[config.mk]
export PLATFORM = ihp-sg13g2
export DESIGN_NAME = lc2k_mem_requester
export DESIGN_NICKNAME = d
export VERILOG_FILES = /design/src/rtl/lc2k_mem_requester.sv
export SDC_FILE = /design/constraint.sdc
export NUM_CORES = 1
export LEC_CHECK = 0
export BUFFER_PORTS_ARGS = -buffer_cell sg13g2_buf_2
export CORE_MARGIN = 30
export CORE_UTILIZATION = 49
export DETAILED_ROUTE_END_ITERATION = 8
export GPL_TIMING_DRIVEN = 1
export PLACE_DENSITY_LB_ADDON = 0.12
export SYNTH_ARGS = -nofsm -noshare
export SYNTH_HDL_FRONTEND = slang
export SYNTH_SLANG_ARGS = --single-unit
[constraint.sdc]
create_clock -name clk -period 1.4 [get_ports clk]
set_input_delay 0.07 -clock clk [delete_from_list [all_inputs] [get_ports clk]]
set_output_delay 0.07 -clock clk [all_outputs]
set_load 0.05 [all_outputs]
[src/rtl/lc2k_mem_requester.sv]
// lc2k_mem_requester: one-at-a-time lw/sw requester driving a req/ack word-addressed memory port.
module lc2k_mem_requester #(
    parameter int ADDR_BITS = 6,
    parameter int TIMEOUT = 15
) (
    input  logic                 clk,
    input  logic                 reset,
    input  logic                 cpu_valid,
    input  logic                 cpu_write,
    input  logic [31:0]          cpu_addr,
    input  logic [31:0]          cpu_wdata,
    output logic                 cpu_ready,
    output logic                 resp_valid,
    output logic [31:0]          resp_data,
    output logic                 addr_error,
    output logic                 timeout_error,
    output logic                 mem_req,
    output logic                 mem_we,
    output logic [ADDR_BITS-1:0] mem_addr,
    output logic [31:0]          mem_wdata,
    input  logic                 mem_ack,
    input  logic [31:0]          mem_rdata
);
    localparam int CW = $clog2(TIMEOUT + 1);

    typedef enum logic [1:0] {IDLE, ISSUE, RESP} state_t;

    state_t        state;
    logic [CW-1:0] cnt;
    logic          out_of_range;

    assign cpu_ready = (state == IDLE);
    assign out_of_range = (cpu_addr >> ADDR_BITS) != 32'd0;

    always_ff @(posedge clk) begin
        if (reset) begin
            state         <= IDLE;
            cnt           <= '0;
            mem_req       <= 1'b0;
            mem_we        <= 1'b0;
            mem_addr      <= '0;
            mem_wdata     <= '0;
            resp_valid    <= 1'b0;
            resp_data     <= '0;
            addr_error    <= 1'b0;
            timeout_error <= 1'b0;
        end else begin
            resp_valid    <= 1'b0;
            addr_error    <= 1'b0;
            timeout_error <= 1'b0;
            case (state)
                IDLE: if (cpu_valid) begin
                    if (out_of_range) begin
                        state      <= RESP;
                        resp_valid <= 1'b1;
                        addr_error <= 1'b1;
                        resp_data  <= '0;
                    end else begin
                        state     <= ISSUE;
                        mem_req   <= 1'b1;
                        mem_we    <= cpu_write;
                        mem_addr  <= cpu_addr[ADDR_BITS-1:0];
                        mem_wdata <= cpu_wdata;
                        cnt       <= '0;
                    end
                end
                ISSUE: begin
                    // ack wins over a timeout firing on the same edge
                    if (mem_ack) begin
                        state      <= RESP;
                        mem_req    <= 1'b0;
                        resp_valid <= 1'b1;
                        resp_data  <= mem_we ? 32'd0 : mem_rdata;
                    end else if (cnt == CW'(TIMEOUT - 1)) begin
                        state         <= RESP;
                        mem_req       <= 1'b0;
                        resp_valid    <= 1'b1;
                        timeout_error <= 1'b1;
                        resp_data     <= '0;
                    end else begin
                        cnt <= cnt + 1'b1;
                    end
                end
                default: state <= IDLE;
            endcase
        end
    end
endmodule

==> results.yml, run 1 <==
status:
  status: "finished with violations"
  failed_checks: "fanout limit"
yosys:
  syn-mean-instance-area_um2: 18.6
  ys_ff_latch: 81
  synth.top_cell.area_share: 0.573
  synthTopCellsByArea: "dfrbpq_1 (57%), a21oi_2 (8.4%), nand2_1 (8.0%)"
  seq_area_frac_synth: 0.573
  synthTopCellsByCount: "dfrbpq_1 (81), nand2_1 (76), nand2_2 (41), a21oi_2 (40)"
  synthMostInstantiatedCell: "dfrbpq_1"
  netlist_area_um2: 6930
  ys_types: 29
  synth_top_cell_by_area: "dfrbpq_1"
  yosys_warnings: 1
  postSynthCellCount: 373
  synthFlopType: "dfrbpq_1"
pwr:
  power.internal_uw: 4220
  p_sw_uw: 762
  power_density_nw_per_um2: 468
  clkPwrFrac: 0.307
  power.leakage_uw: 0.296
  p_sw_frac: 0.153
  vdd.ir_drop.worst_mv: 11.2
  p_seq_frac: 0.629
  combPwrFrac: 0.064
floorplan:
  dieArea_um2: 32000
  die_w_um: 179
  initial_core_util: 0.499
  ios: 177
  coreArea_um2: 13900
  die_y_um: 179
  num_rows: 31
  nWellTaps: 0
timing:
  drv_fanout: 1
  fmaxAchievable_ghz: 0.784
  hold_violations: 0
  rsz0062_at_grt: "false"
  min_period_over_period: 0.911
  maxSlewHeadroom: 0.895
  post-route-min-period_ns: 1.28
  tightest_slew_ns: 0.262
  slew_violations: 0
  finClkSkew_ns: 0.00414
  whs_ns: 0.167
  setup_viol: 0
  worst_slack_ns: 0.125
detailed_routing:
  dr_wl_metal4_um: 718
  vias_per_cell: 4.83
  vias: 3606
  wire_per_inst_um: 25.5
  ant_nets: 0
  wl_metal3_um: 7530
  wl_metal2_um: 10800
  drt-initial-drc-count: 147
  route.detailed.drc: 0
  dr.pass1.iters: 4
  wl_um: 19000
setup_path:
  crit_chain: "nor2b_2, nand2_2, nor3_2, buf_1, nand2_1, o21ai_1"
  worst_path_max_delay_cell: "nor3_2"
  crit_fanout: 8
  critPathBufInv: 1
  cp_slowest_stage_delay_ns: 0.24
  cp-end-kind: "flip-flop"
  worst-setup-path-type: "reg2reg"
  crit_family: "simple AND/OR/NAND/NOR gates"
  crit_arrival_ns: 1.47
  required_ns: 1.59
  cp-start-kind: "flip-flop"
cells_and_area:
  fin_nets: 834
  area_delta_synth_final_pct: 53.6
  fin_area_um2: 10600
  final_cell_count_no_fill: 746
  drive_gt1_frac: 0.387
  antenna_cells: 0
worst_hold_path:
  min_path_type: "in2reg"
clock_network:
  cts_tree: "done"
  cts.clk_slew.worst_paths_ns: 0.04
  clock-root-buffer: "buf_4"
  cts_buffer_depth: 2
  cts_sinks: 81
  htreeDepth: 4
  cts_buffers: 17
  clock_latency_ns: 0.34
placed_design:
  gp_congestion: 0.565
  post-place-ws_ns: -0.0750
  dp_cells: 640
  port_buffers: 176
  hpwl_um: 14300
  dpl_cell_area_um2: 8960
grt:
  grt_usage: 0.0812
  overflow: 0
  grt_pass1_vias: 3838
  antenna_found_initial: 0
  grt_pass1_wl_um: 28200
  grt_max_degree: 17
job:
  max_cap_viol_count: 0
[cell families after synthesis]
kind of cell | Yosys count | share of synthesized area
AO/OA/AOI/OAI | 83 | 0.142
buffers and inverters | 58 | 0.0880
flip-flops | 81 | 0.573
other | 1 | 0.00105
AND/OR/NAND/NOR | 150 | 0.197
[routing by layer]
| layer | global-route usage | up-vias | part of all wire |
|---|---|---|---|
| Metal1 | - | 1930 | - |
| Metal2 | 0.218 | 1602 | 0.57 |
| Metal3 | 0.114 | 74 | 0.40 |
| Metal4 | 0.00451 | 0 | 0.038 |
| Metal5 | 0 | - | 0 |
[power groups by stage]
stage                     clock (uW)  combinational [uW]  sequential (uW)
after floorplan                    0                70.4             3170
after global placement             0                 180             3170
after detailed placement           0                 183             3170
after CTS                       1570                 311             3130
after global routing            1660                 346             3130
final                           1530                 320             3130
[worst min-delay path, stage by stage]
cell and delay (ns):
buf_2 0.05, nor2_1 0.03, and4_2 0.10, a21o_2 0.14
nor2_1 0.05
[per-stage QoR]
step	setup TNS, ns	util	total power [uW]
after floorplan	0	-	3240
after global placement	0	0.644	3350
after detailed placement	-0.496	0.645	3350
after CTS	0	0.766	5020
after global routing	0	0.766	5130
final	0	0.766	4980
[final timing paths]
check                           cells after the start                         end  slack, ns             startpoint
worst max register to register                      6  resp_data[15]$_SDFFE_PP0P_       0.12  state[0]$_SDFFE_PP0P_
worst max-delay path                                6  resp_data[15]$_SDFFE_PP0P_       0.12  state[0]$_SDFFE_PP0P_
worst min register to register                      1       resp_valid$_SDFF_PP0_       0.30  state[1]$_SDFFE_PP0P_
worst min-delay path                                5       addr_error$_SDFF_PP0_       0.17           cpu_addr[29]
[placed cells by master, fill, tap and decap left out, types with 3 or more instances in the layout]
cell type and count:
dlygate4sd3_1 74, nand3_1 4, inv_1 52, nor3_1 6, nand2_2 41, o21ai_1 37
nor4_2 3, a21oi_1 4, buf_1 26, nor2_1 5, buf_8 17, a21oi_2 40
nor4_1 3, buf_2 180, nand2_1 76, dfrbpq_1 81, nand4_1 3, tiehi 81
[registers in the layout (all words and copies together) (netlist names)]
name / count
mem_wdata: 32
resp_data: 32
mem_addr: 6
cnt: 4
state: 2
addr_error: 1
mem_req: 1
mem_we: 1
resp_valid: 1
timeout_error: 1
[final cells by class]
cell class	count	area (um^2)
tie cells	81	588
clock inverters	15	81.6
clock buffers	17	392
fillers	558	3250
repair buffers	282	3070
inverters	37	201
flip-flops and latches	81	3970
multi-input cells	233	2340
[repair_timing]
action | CTS | global route
endpoints found under the setup margin | 8 | 6
hold buffers | 74 | 0
setup buffers | 0 | 0
hold endpoints to repair | 78 | 0
resized for setup | 1 | 1
No activity file was read; power rests on OpenSTA's default activity.
==> run 2, diff against run 1 <==
- CORE_UTILIZATION: 49 -> 53
- REMOVE_ABC_BUFFERS: default -> 1
- clock period: 1.4 -> 1.5 ns (I/O delays scaled with it)
==> results.yml, run 2 (synthesis results as in run 1) <==
worst_hold_path:
  min_path_type: "in2reg"
  whs_path_depth: 6
timing:
  maxSlewHeadroom: 0.902
  fmaxAchievable_ghz: 0.721
  setup_viol: 0
  tightest_slew_ns: 0.245
  min_period_over_period: 0.925
  finClkSkew_ns: 0.00385
  rsz0062_at_grt: "false"
  drv_fanout: 1
  slew_violations: 0
  post-route-min-period_ns: 1.39
  worst_slack_ns: 0.113
  hold_violations: 0
  tns_ns: 0
clock_network:
  clock_latency_ns: 0.33
  cts_buffers: 17
  clock-root-buffer: "buf_4"
  cts_buffer_depth: 2
  cts_setup_buffers: 0
  htreeDepth: 4
  cts_tree: "done"
  cts_sinks: 81
  cts.clk_slew.worst_paths_ns: 0.04
cells_and_area:
  layout_common_cells: "buf_2 (183), dfrbpq_1 (81), tiehi (81)"
  area_delta_synth_final_pct: 53.9
  layout_commonest_cell: "buf_2"
  drive_gt1_frac: 0.387
  fin_nets: 838
  top_regs: "mem_wdata x32, resp_data x32, mem_addr x6"
  antenna_cells: 0
  fin_area_um2: 10700
  fillers: 448
pwr:
  power_density_nw_per_um2: 436
  total_power_uw: 4650
  vdd.ir_drop.worst_mv: 7.57
  power.leakage_uw: 0.239
setup_path:
  crit_arrival_ns: 1.60
  cp_slowest_stage_delay_ns: 0.38
  reg2reg_slack_ns: 0.11
  crit_chain: "nor2_2, and2_1, nand3_1, buf_2, buf_2, nand2_1, a21oi_2, dlygate4sd3_1"
  worst-setup-path-type: "reg2reg"
  crit_top_cell: "buf_2"
  crit_fanout: 7
  crit_family: "buffers and inverters"
  cp-end-kind: "flip-flop"
  required_ns: 1.71
  critPathBufInv: 3
  cp_num_cells: 8
  r2r_cells: 8
  worst_path_max_delay_cell: "dlygate4sd3_1"
  cp-start-kind: "flip-flop"
placed_design:
  gp_congestion: 0.570
  post-place-ws_ns: 0.261
  hpwl_um: 14700
  port_buffers: 176
  dpl_cell_area_um2: 8960
floorplan:
  coreArea_um2: 12900
  die_y_um: 174
  num_rows: 30
  initial_core_util: 0.537
  die_w_um: 174
  dieArea_um2: 30400
  ios: 177
  nWellTaps: 0
detailed_routing:
  wire_per_inst_um: 26.8
  drt-initial-drc-count: 184
  dr.pass1.iters: 4
  route.detailed.drc: 0
  ant_nets: 0
  vias_per_cell: 4.94
  vias: 3704
  wl_um: 20100
grt:
  antenna_found_initial: 0
  grt_usage: 0.0877
  grt_max_degree: 17
  grt_pass1_wl_um: 29200
  overflow: 0
  grt_pass1_vias: 3844
job:
  max_cap_viol_count: 0
status:
  failed_checks: "fanout limit"
  status: "finished with violations"
[run 2: cell count changes in the layout (fill, tap and decap cells not counted), sizes merged]
cell,change
buf,+3
dlygate4sd3,+1
[run 2: power by group]
part | switching [uW] | internal [uW] | total (uW)
Combinational | 123 | 181 | 304
Clock | 593 | 833 | 1430
Sequential | 1.52 | 2920 | 2920
[run 2: worst min-delay path: cells and delay by family]
family	cells	cell delay, ns
buffers and inverters	1	0.05
AND/OR/NAND/NOR	4	0.24
AO/OA/AOI/OAI	1	0.08
[run 2: path summary, 6_finish.rpt]
path	endpoint	start
setup / recovery	mem_addr[3]$_SDFFE_PP0P_	state[1]$_SDFFE_PP0P_
hold / removal	resp_valid$_SDFF_PP0_	cpu_addr[29]
setup reg to reg	mem_addr[3]$_SDFFE_PP0P_	state[1]$_SDFFE_PP0P_
hold reg to reg	mem_wdata[14]$_SDFFE_PP0P_	mem_wdata[14]$_SDFFE_PP0P_
[run 2: metal layers]
metal / share of wire / wire (um) / vias up / GRT usage
Metal2: 0.57 / 11500 / 1690 / 0.238
Metal3: 0.40 / 8110 / 78 / 0.124
Metal1: - / - / 1936 / -
Metal5: 0 / 0 / - / 0
Metal4: 0.023 / 463 / 0 / 0.00130
[run 2: what timing repair did]
item                                    in CTS  in global routing
hold buffers                                75                  0
resized for setup                            0                  3
endpoints found under the setup margin       0                  1
hold endpoints to repair                    75                  0
[run 2: layout make-up]
class                      instances  area, um^2  share of cell area
inverter                          37         201              0.0189
timing repair buffer             286        3090               0.290
clock inverter                    15        81.6             0.00765
tie                               81         588              0.0551
sequential                        81        3970               0.372
multi-input combinational        233        2350               0.220
clock buffer                      17         392              0.0367
[run 2: stage by stage]
stage | hold slack (ns) | utilization | instances
floorplan | 0.125 | - | 432
global placement | 0.237 | 0.695 | 643
detailed placement | 0.241 | 0.695 | 643
CTS | 0.167 | 0.826 | 750
global route | 0.199 | 0.827 | 750
finish | 0.195 | 0.827 | 750
